## src/rtl/wall_follow_ctrl.sv

```systemverilog
// Wall-following controller: debounced front/left/right sensors drive a Moore FSM
// that follows the selected wall, holds timed turns and flags repeated blocked turns.

module wf_debounce #(
  parameter int D = 2
) (
  input  logic clk,
  input  logic reset,
  input  logic raw,
  output logic filt
);
  localparam int CW = (D > 1) ? $clog2(D) : 1;

  logic [CW-1:0] cnt;

  // cnt tracks consecutive samples that disagree with the filtered level
  always_ff @(posedge clk or posedge reset) begin
    if (reset) begin
      cnt  <= '0;
      filt <= 1'b0;
    end else if (raw == filt) begin
      cnt  <= '0;
    end else if (cnt == CW'(D - 1)) begin
      filt <= raw;
      cnt  <= '0;
    end else begin
      cnt  <= cnt + CW'(1);
    end
  end
endmodule

module wall_follow_ctrl #(
  parameter int DEBOUNCE_CYCLES = 2,
  parameter int TURN_CYCLES     = 4,
  parameter int STUCK_LIMIT     = 4
) (
  input  logic       clk,
  input  logic       reset,
  input  logic       enable,
  input  logic       side_sel,
  input  logic       front_sensor,
  input  logic       left_sensor,
  input  logic       right_sensor,
  output logic       front,
  output logic       turn,
  output logic       turn_dir,
  output logic       stuck,
  output logic [2:0] state
);
  localparam int TW = $clog2(TURN_CYCLES + 1);
  localparam int SW = $clog2(STUCK_LIMIT + 1);

  typedef enum logic [2:0] {
    IDLE   = 3'd0,
    DECIDE = 3'd1,
    FWD    = 3'd2,
    TURN_A = 3'd3,
    TURN_T = 3'd4,
    STUCK  = 3'd5
  } state_t;

  state_t        st, st_nxt, dec_st;
  logic [TW-1:0] tc, tc_nxt;
  logic [SW-1:0] sc, sc_nxt, dec_sc, sc_inc;
  logic          side_lat;
  logic [2:0]    raw, filt;
  logic          front_f, wall_f, limit_hit;

  assign raw = {right_sensor, left_sensor, front_sensor};

  wf_debounce #(.D(DEBOUNCE_CYCLES)) u_db [2:0] (
    .clk  (clk),
    .reset(reset),
    .raw  (raw),
    .filt (filt)
  );

  assign front_f = filt[0];
  assign wall_f  = side_lat ? filt[2] : filt[1];

  // Stuck counter saturates at the limit; the limit check uses the incremented value
  assign limit_hit = (int'(sc) + 1) >= STUCK_LIMIT;
  assign sc_inc    = limit_hit ? SW'(STUCK_LIMIT) : sc + SW'(1);

  always_comb begin
    dec_st = FWD;
    dec_sc = '0;
    if (front_f) begin
      dec_st = limit_hit ? STUCK : TURN_A;
      dec_sc = sc_inc;
    end else if (!wall_f) begin
      dec_st = TURN_T;
      dec_sc = sc;
    end
  end

  always_comb begin
    st_nxt = st;
    tc_nxt = tc;
    sc_nxt = sc;
    case (st)
      IDLE: begin
        st_nxt = DECIDE;
        tc_nxt = '0;
        sc_nxt = '0;
      end
      DECIDE: begin
        st_nxt = dec_st;
        sc_nxt = dec_sc;
        tc_nxt = '0;
      end
      FWD: begin
        if (front_f || !wall_f) begin
          st_nxt = dec_st;
          sc_nxt = dec_sc;
          tc_nxt = '0;
        end
      end
      TURN_A, TURN_T: begin
        if (tc == TW'(TURN_CYCLES - 1)) begin
          st_nxt = DECIDE;
          tc_nxt = '0;
        end else begin
          tc_nxt = tc + TW'(1);
        end
      end
      STUCK:   st_nxt = STUCK;
      default: st_nxt = IDLE;
    endcase
    if (!enable) begin
      st_nxt = IDLE;
      tc_nxt = '0;
      sc_nxt = '0;
    end
  end

  always_ff @(posedge clk or posedge reset) begin
    if (reset) begin
      st       <= IDLE;
      tc       <= '0;
      sc       <= '0;
      side_lat <= 1'b0;
    end else begin
      st <= st_nxt;
      tc <= tc_nxt;
      sc <= sc_nxt;
      if (st == IDLE && enable) side_lat <= side_sel;
    end
  end

  assign front    = (st == FWD);
  assign turn     = (st == TURN_A) || (st == TURN_T);
  assign turn_dir = (st == TURN_A) ? ~side_lat : (st == TURN_T) ? side_lat : 1'b0;
  assign stuck    = (st == STUCK);
  assign state    = st;
endmodule
```

## config.mk

```make
export PLATFORM = asap7
export DESIGN_NAME = wall_follow_ctrl
export DESIGN_NICKNAME = d
export VERILOG_FILES = /design/src/rtl/wall_follow_ctrl.sv
export SDC_FILE = /design/constraint.sdc
export NUM_CORES = 1
export LEC_CHECK = 0
export ABC_AREA = 0
export BUFFER_PORTS_ARGS = -buffer_cell BUFx4_ASAP7_75t_R
export CORE_MARGIN = 1.2
export CORE_UTILIZATION = 48
export CORNER = TC
export CTS_CLUSTER_SIZE = 25
export DETAILED_ROUTE_END_ITERATION = 6
export GPL_ROUTABILITY_DRIVEN = 0
export PLACE_DENSITY = 0.69
export SETUP_SLACK_MARGIN = 5.0
export SYNTH_ARGS = -nofsm -noshare
export SYNTH_HDL_FRONTEND = slang
export SYNTH_HIERARCHICAL = 1
export SYNTH_MINIMUM_KEEP_SIZE = 0
export SYNTH_SLANG_ARGS = --single-unit
```

## constraint.sdc

```tcl
# times in ps, capacitances in fF
create_clock -name clk -period 260 [get_ports clk]
set_input_delay 26 -clock clk [delete_from_list [all_inputs] [get_ports clk]]
set_output_delay 26 -clock clk [all_outputs]
set_load 2 [all_outputs]
```

==> results of run 1 <==
[synth_stat cells]
cell type / instances / area share
DFFASRHQNx1: 16 / 0.39
INVx1: 15 / 0.042
OA21x2: 10 / 0.066
AO21x1: 8 / 0.045
AND3x1: 7 / 0.040
AND2x2: 6 / 0.034
NAND2x1: 6 / 0.034
AND4x1: 5 / 0.033
NOR2x1: 5 / 0.028
BUFx6f: 4 / 0.038
TIEHIx1: 4 / 0.011
AND2x4: 3 / 0.028
OAI21x1: 3 / 0.023
XNOR2x1: 3 / 0.034
AND5x1: 2 / 0.015
AO21x2: 2 / 0.013
BUFx2: 2 / 0.0094
OA211x2: 2 / 0.015
AO32x1: 1 / 0.0075
AOI211x1: 1 / 0.011
BUFx3: 1 / 0.0057
INVx2: 1 / 0.0038
INVx3: 1 / 0.0047
INVx4: 1 / 0.0057
NAND2x2: 1 / 0.0094
OA222x2: 1 / 0.011
OAI22x1: 1 / 0.0094
OR2x2: 1 / 0.0057
OR3x1: 1 / 0.0057
OR4x1: 1 / 0.0066
XOR2x1: 1 / 0.011
[metrics by stage]
stage / total power, mW / cells / setup slack, ps
2_1_floorplan: 0.3198 / 128 / 22.71
3_3_place_gp: 0.3466 / 180 / 18.17
3_5_place_dp: 0.3495 / 180 / 14.05
4_1_cts: 0.3906 / 187 / 9.725
5_1_grt: 0.4098 / 188 / 4.053
6_report: 0.3931 / 188 / 12.75
[sequential cells by signal, summed over array words and instances, names as in the netlist]
name,flops
sc,3
state,3
tc,3
u_db/cnt,3
u_db/filt,3
side_lat,1
[worst paths after layout]
kind / start / depth (start not counted) / endpoint
setup / recovery: state[0] / 4 / front
hold / removal: reset / 3 / u_db[2]/cnt
setup reg to reg: u_db[0]/filt / 6 / tc[1]
hold reg to reg: tc[2] / 2 / tc[2]
max in group asynchronous: reset / 3 / tc[2]
min in group clk: side_sel / 2 / side_lat
[cell families (layout without fill, tap and decap cells)]
group	Yosys count	count (layout)	synth area share
compound gates	29	29	0.2019
xor+xnor	4	4	0.04528
other cells	4	16	0.01132
flops	16	16	0.3925
buf+inv	25	45	0.1094
simple gates	38	38	0.2396
[metal layers]
metal | up-vias | GRT usage
M1 | 424 | -
M2 | 587 | 0.1023
M3 | 43 | 0.1023
M4 | 8 | 0.02356
M5 | 0 | 0.01016
M6 | 0 | 0
M7 | - | 0
[what timing repair did]
| item | CTS | global route |
|---|---|---|
| hold buffers | 1 | 0 |
| setup buffers | 3 | 1 |
| pin swaps | 0 | 0 |
| hold endpoints to repair | 6 | 0 |
| setup endpoints to repair | 1 | 3 |
| gates resized for setup | 0 | 1 |
[tightest hold or removal path, stage by stage]
cell and delay [ps]:
BUFx2 15, BUFx4 26, INVx1 12
[layout make-up]
cell class / instances / area [um2] / share of cell area
tie cells: 16 / 0.6998 / 0.03715
well taps: 40 / 1.166 / 0.06192
multi-input cells: 71 / 7.538 / 0.4002
flip-flops and latches: 16 / 6.065 / 0.3220
inverters: 18 / 0.8748 / 0.04644
clock buffers: 3 / 0.2187 / 0.01161
repair buffers: 24 / 2.274 / 0.1207
[power groups by stage]
stage	clock, mW	sequential [mW]	combinational, mW
global placement	0	0.127	0.219
floorplan	0	0.121	0.199
detailed placement	0	0.128	0.221
finish	0.0337	0.117	0.242
CTS	0.0348	0.120	0.235
global route	0.0368	0.120	0.253
==> flow_summary.toml, run 1 <==
[critical_path]
cp_cell_sequence = "BUFx3 > BUFx3 > AND3x1 > BUFx4"
crit_required_ps = 234
ff2ff_setup_slack_ps = 19
cpPeakStageDelay_ps = 65
start_kind = "register"
crit_top_cell = "BUFx3"
crit_buf_inv = 3
crit_fanout = 7
cp_top_family = "buffers and inverters"
crit_arrival_ps = 221
critPathCaptureType = "primary output"
critical_path_class = "register to primary output"
crit_slowest_cell = "DFFASRHQNx1"

[pwr]
sw_frac_of_total = 0.4061
leakagePower_nw = 14.35
power_density_nw_per_um2 = 20870
power.switching_uw = 159.6
ir_drop_mv = 9.374
pwr-share-seq = 0.299
power_frac_clock = 0.086
pwr-share-comb = 0.616
p_int_uw = 233.4

[sta]
clock-skew-final_ps = 4.075
max_slew_margin = 0.7165
finalSetupTns_ps = 0
max_clock_freq_ghz = 4.044
rsz0062_at_grt = "yes"
final_hold_viol_count = 0
setup_violations = 0
worst_slew_pin_slew_ps = 90.73
min_period_ps = 247.3
whs_ps = 2.478
min_period_over_period = 0.9510
slew_viol_final = 0

[run]
max-cap-violations = 0

[hold_path]
min_path_type = "primary input to asynchronous set/reset pin"

[finish]
fill_cells = 178
layout.nets = 157
final_core_util = 0.6212
design_area_um2 = 18.84
mostFrequentLayoutCells = "DFFASRHQNx1 (16), TIEHIx1 (16), INVx1 (15), BUFx4 (13)"
diodes = 0
syn2layout_area_growth_pct = 21.89
drive_above_1_share = 0.3851

[clocking]
clkSinkCount = 16
clk_pin_slew_ps = 28
cts_root_buffer = "BUFx2"
cts_buffers = 3
htree_levels = 1
clock_path_buffers = 2
clk_latency_ps = 44
tritoncts = "built"

[synth]
syn-instance-count = 116
synth_area_um2 = 15.46
ys_seq_elements = 16
yosysSeqAreaShare = 0.3925
ys_warn_count = 35
postSynthAreaPerCell_um2 = 0.1332
synth_cell_types = 31

[detailed_routing]
wl_m4_um = 24
wl_m3_um = 133
first_iter_violations = 41
wl_um = 258
routedWlPerCell_um = 1.372
drt_drc_violations_left = 0
drt-m2-wl_um = 96
antenna_left = 0
first_pass_iters = 2
via_count = 1062
viasPerCell = 5.649
highest_layer = "M5"

[floorplan]
die_h_um = 8.074
rows = 20
dieArea_um2 = 65.19
ios = 14
initial_utilization = 0.5096
die_w_um = 8.074
core_um2 = 30.33

[global_route]
track_usage = 0.04904
grt_max_degree = 14
grt_overflow = 0
grt_pass1_vias = 976
grt_pass1_wl_um = 423

[place]
hpwlAfterDp_um = 201
port_buffers = 13
place_area_um2 = 18.18

[run_status]
status = "finished clean"
Power figures use the tool's default switching activity.
==> run 2: changes to the inputs <==
- ABC_AREA: 0 -> 1
==> run 2 against run 1 <==
Effect of this change:
- sequential power up 6%
- largest power group unchanged
- synthesized area is 14% higher
- register-to-register slack worse by 7 ps
- highest routed layer unchanged
- critical path type unchanged
- clock skew fell by 0.34 ps
- via count is 8.7% higher
- synthesized cell count grew 16%
- routed wire length grew 7.8%
- die area is 9.8% higher
- critical path depth up 1
==> flow_summary.toml, run 2 <==
[synth]
synth_area_um2 = 17.64
yosysTopAreaCellShare = 0.3438
yosysSeqAreaShare = 0.3438
yosysTopAreaCell = "DFFASRHQNx1"
synth_comb_area_leader = "simple AND/OR/NAND/NOR gates"
synthSimpleGateAreaFrac = 0.3331
synth_area_leaders = "DFFASRHQNx1 (34%), OAI21x1 (11%), AOI21x1 (6.0%)"
ys_top_cells_by_count = "INVx1 (17), OAI21x1 (17), DFFASRHQNx1 (16)"
ys.flop_type = "DFFASRHQNx1"
synth_cell_types = 24
synth-adder-area-share = 0
ys_warn_count = 35
postSynthAreaPerCell_um2 = 0.1317
synth_xor_area_frac = 0.009091
ys_async_sr_fraction = 1.000
synth-compound-area-share = 0.2025
ys_seq_elements = 16
syn-instance-count = 134

[detailed_routing]
antenna_left = 0
wl_m3_um = 142
first_iter_violations = 12
drt_drc_violations_left = 0
via_count = 1154
wl_m4_um = 18
viasPerCell = 5.318
wl_um = 278
first_pass_iters = 2
drt-m2-wl_um = 109
routedWlPerCell_um = 1.281

[clocking]
clk_pin_slew_ps = 30
htree_levels = 1
clkSinkCount = 16
cts_buffers = 3
clk_latency_ps = 44
cts_root_buffer = "BUFx2"
tritoncts = "built"
clock_path_buffers = 2

[sta]
max_slew_margin = 0.7255
rsz0062_at_grt = "yes"
slew_viol_final = 0
min_period_over_period = 0.9971
final_hold_viol_count = 0
finalSetupTns_ps = 0
whs_ps = 6.518
min_period_ps = 259.2
worst_slew_pin_slew_ps = 87.84
max_clock_freq_ghz = 3.857
clock-skew-final_ps = 3.735
setup_violations = 0
fin_ws_ps = 0.7596

[finish]
mostFrequentLayoutCells = "OAI21x1 (17), DFFASRHQNx1 (16), TIEHIx1 (16), INVx1 (15), NAND2x1 (12)"
final_core_util = 0.6637
fill_cells = 173
design_area_um2 = 22.56
diodes = 0
fin_cells = 217
layout_commonest_cell = "OAI21x1"
layout.nets = 183
seqCellArea_um2 = 6.065
multiInputGateArea_um2 = 9.929
drive_above_1_share = 0.3714
syn2layout_area_growth_pct = 27.85

[pwr]
ir_drop_mv = 5.384
power_density_nw_per_um2 = 20160
pwr-share-seq = 0.273
power_frac_clock = 0.107
p_int_uw = 240.4
power.switching_uw = 214.2
leakagePower_nw = 17.61
sw_frac_of_total = 0.4711
pwr-share-comb = 0.620
total_power_uw = 454.6

[floorplan]
rows = 21
core_um2 = 33.99
ios = 14
die_h_um = 8.462
dieArea_um2 = 71.61
die_w_um = 8.462
initial_utilization = 0.5191

[global_route]
grt_max_degree = 11
grt_pass1_wl_um = 466
track_usage = 0.05208
grt_pass1_vias = 1108
grt_overflow = 0

[critical_path]
crit_slowest_cell = "DFFASRHQNx1"
cp_cell_sequence = "NAND2x2 > NOR2x2 > AND2x2 > AO21x1 > BUFx4f"
cpPeakStageDelay_ps = 82
critPathCaptureType = "primary output"
critical_path_class = "register to primary output"
start_kind = "register"
crit_arrival_ps = 233
crit_fanout = 4
crit_required_ps = 234

[place]
dp.cells = 200
port_buffers = 13
hpwlAfterDp_um = 225
place_area_um2 = 20.46
dpl_worst_slack_ps = 18.23

[run_status]
status = "finished clean"

[hold_path]
min_path_type = "primary input to register"

[run]
max-cap-violations = 0
[run 2: power by group through the flow]
stage / clock [mW] / combinational, mW / sequential [mW]
after floorplan: 0 / 0.212 / 0.121
after global placement: 0 / 0.233 / 0.128
after detailed placement: 0 / 0.235 / 0.130
after CTS: 0.0496 / 0.270 / 0.125
after global routing: 0.0518 / 0.297 / 0.126
final: 0.0486 / 0.282 / 0.124
[run 2: layout make-up]
| cell class | instances | share of cell area |
|---|---|---|
| inverter | 25 | 0.06141 |
| multi-input combinational | 86 | 0.4402 |
| sequential | 16 | 0.2689 |
| timing repair buffer | 28 | 0.1267 |
| clock buffer | 4 | 0.01745 |
| tie | 16 | 0.03103 |
| tap | 42 | 0.05430 |
[run 2: kinds of logic (layout without fill, tap and decap cells)]
group / after synthesis / count (layout)
flops: 16 / 16
simple gates: 53 / 53
buf+inv: 28 / 57
other cells: 4 / 16
xor+xnor: 1 / 1
compound gates: 32 / 32
[run 2: worst max-delay path: cells and delay by family (launching register included)]
kind | cells | cell delay [ps]
simple gates | 3 | 63
flops | 1 | 82
compound gates | 1 | 23
buf+inv | 1 | 20
[run 2: layer usage]
layer,track usage,vias to the layer above,share of wire
M2,0.1138,619,0.39
M7,0,-,0
M4,0.01789,12,0.065
M1,-,477,-
M6,0,0,0
M3,0.1042,46,0.51
M5,0.01929,0,0.029
[run 2: path summary, 6_finish.rpt]
path,start,endpoint,slack [ps],cells past startpoint
min,left_sensor,u_db[1]/filt,7,3
max,state[0],turn_dir,0.8,5
min in group asynchronous,reset,u_db[1]/filt,19,4
min reg2reg,tc[2],tc[2],57,1
max in group asynchronous,reset,sc[1],196,4
max reg2reg,state[0],sc[2],12,8
[run 2: repair_timing]
item	4_1_cts	5_1_grt
hold endpoints to repair	6	2
resized for setup	7	3
pin swaps	4	5
setup buffers	7	4
setup endpoints to repair	3	4
gates cloned	0	0
hold buffers	1	1
==> run 3: changes to the inputs <==
- PLACE_DENSITY: 0.69 -> 0.7
==> run 3 against run 2 <==
Effect of this change:
- sequential power barely moved
- via count rose by 1.8%
- worst hold slack got worse by 0.84 ps
- largest cell class unchanged
- combinational power barely moved
- critical endpoint unchanged
- sequential share of layout area fell by 0.19 points
==> flow_summary.toml, run 3 (synthesized netlist as in run 2, its figures left out) <==
[critical_path]
critical_path.reg2reg.startpoint = "state[1]"
critPathCaptureType = "primary output"
cp_cell_sequence = "BUFx6f > NAND2x2 > NOR2x2 > AND2x2 > AO21x1 > BUFx4f"
critical_path_class = "register to primary output"
ff2ff_setup_slack_ps = 13
crit_slowest_cell = "DFFASRHQNx1"
crit_fanout = 3
cpPeakStageDelay_ps = 65
start_kind = "register"
timing.rr.end = "tc[0]"
crit_arrival_ps = 231
crit_required_ps = 234
rr_worst_depth = 8

[sta]
final_hold_viol_count = 0
max_slew_margin = 0.7202
min_period_over_period = 0.9901
slew_viol_final = 0
max_clock_freq_ghz = 3.884
whs_ps = 5.678
fin_ws_ps = 2.563
min_period_ps = 257.4
worst_slew_pin_slew_ps = 89.54
setup_violations = 0
clock-skew-final_ps = 4.150
rsz0062_at_grt = "yes"

[clocking]
clk_latency_ps = 45
tritoncts = "built"
clkSinkCount = 16
htree_levels = 1
clk_pin_slew_ps = 30
cts_root_buffer = "BUFx2"
clock_path_buffers = 2
cts_buffers = 3

[hold_path]
hold-path-endpoint = "side_lat"
min_path_type = "primary input to register"
hold_depth = 2
hp-start = "side_sel"

[place]
dpl_worst_slack_ps = 15.94
port_buffers = 13
dp.cells = 200
hpwlAfterDp_um = 243.2

[global_route]
grt_pass1_vias = 1213
grt_overflow = 0
grt_pass1_wl_um = 530
grt_max_degree = 11
track_usage = 0.06064

[detailed_routing]
antenna_left = 0
viasPerCell = 5.365
wl_m3_um = 156
drt-m2-wl_um = 113
via_count = 1175
wl_um = 301
first_pass_iters = 2
routedWlPerCell_um = 1.374
drt_drc_violations_left = 0
wl_m4_um = 19
first_iter_violations = 5

[finish]
layout_commonest_cell = "OAI21x1"
drive_above_1_share = 0.3729
diodes = 0
multiInputGateArea_um2 = 9.929
fill_cells = 183
fin_cells = 219
mostFrequentLayoutCells = "OAI21x1 (17), INVx1 (16), DFFASRHQNx1 (16), TIEHIx1 (16)"
syn2layout_area_growth_pct = 28.76
layout.nets = 185
seqCellArea_um2 = 6.065

[floorplan]
die_h_um = 8.462
die_w_um = 8.462
ios = 14
dieArea_um2 = 71.61
core_um2 = 33.99
initial_utilization = 0.5191
rows = 21

[pwr]
ir_drop_mv = 6.792
power_density_nw_per_um2 = 19990
leakagePower_nw = 18.05
total_power_uw = 454.2

[run_status]
status = "finished clean"

[run]
max-cap-violations = 0
==> run 3: worst max path at each step <==
stage | to | start | cells past startpoint
3_3_place_gp | tc[2] | state[0] | 5
4_1_cts | turn_dir | state[1] | 6
6_report | turn_dir | state[1] | 6
3_5_place_dp | tc[2] | state[0] | 5
5_1_grt | turn_dir | state[1] | 6
2_1_floorplan | state[2] | u_db[0]/filt | 7
==> run 3: worst max-delay path: cells and delay by family (launching register included) <==
family	cells	cell delay, ps
compound gates	1	24
simple gates	3	52
flops	1	65
buf+inv	2	44
==> run 3: area by class of cell <==
class,count,share of cell area
Inverter,25,0.06033
Timing Repair Buffer,30,0.1335
Clock buffer,4,0.01733
Tap cell,42,0.05392
Tie cell,16,0.03081
Multi-Input combinational cell,86,0.4371
Sequential cell,16,0.2670
==> run 3: repair_timing <==
action / in CTS / in global routing
hold endpoints to repair: 6 / 3
pin swaps: 3 / 4
resized for setup: 7 / 3
endpoints found under the setup margin: 4 / 4
setup buffers: 9 / 4
hold buffers: 1 / 1
==> run 3: where the power goes <==
part	switching, mW	internal [mW]	total (mW)	leakage (nW)
registers	0.0279	0.0956	0.124	2.59
clock network	0.0240	0.0247	0.0487	0.443
logic	0.163	0.119	0.282	15.0
total	0.215	0.239	0.454	18.0
==> run 3: per-stage QoR <==
step	utilization	area, um2	setup TNS [ps]
floorplan	-	18.17	0
global placement	0.6019	20.46	0
detailed placement	0.6019	20.46	0
CTS	0.6542	22.23	-0.2912
global route	0.6684	22.72	-12.10
finish	0.6684	22.72	0
==> run 3: per-layer routing <==
| layer | part of all wire | track usage |
|---|---|---|
| M4 | 0.063 | 0.02147 |
| M6 | 0 | 0 |
| M5 | 0.040 | 0.02302 |
| M7 | 0 | 0 |
| M2 | 0.38 | 0.1204 |
| M3 | 0.52 | 0.1308 |
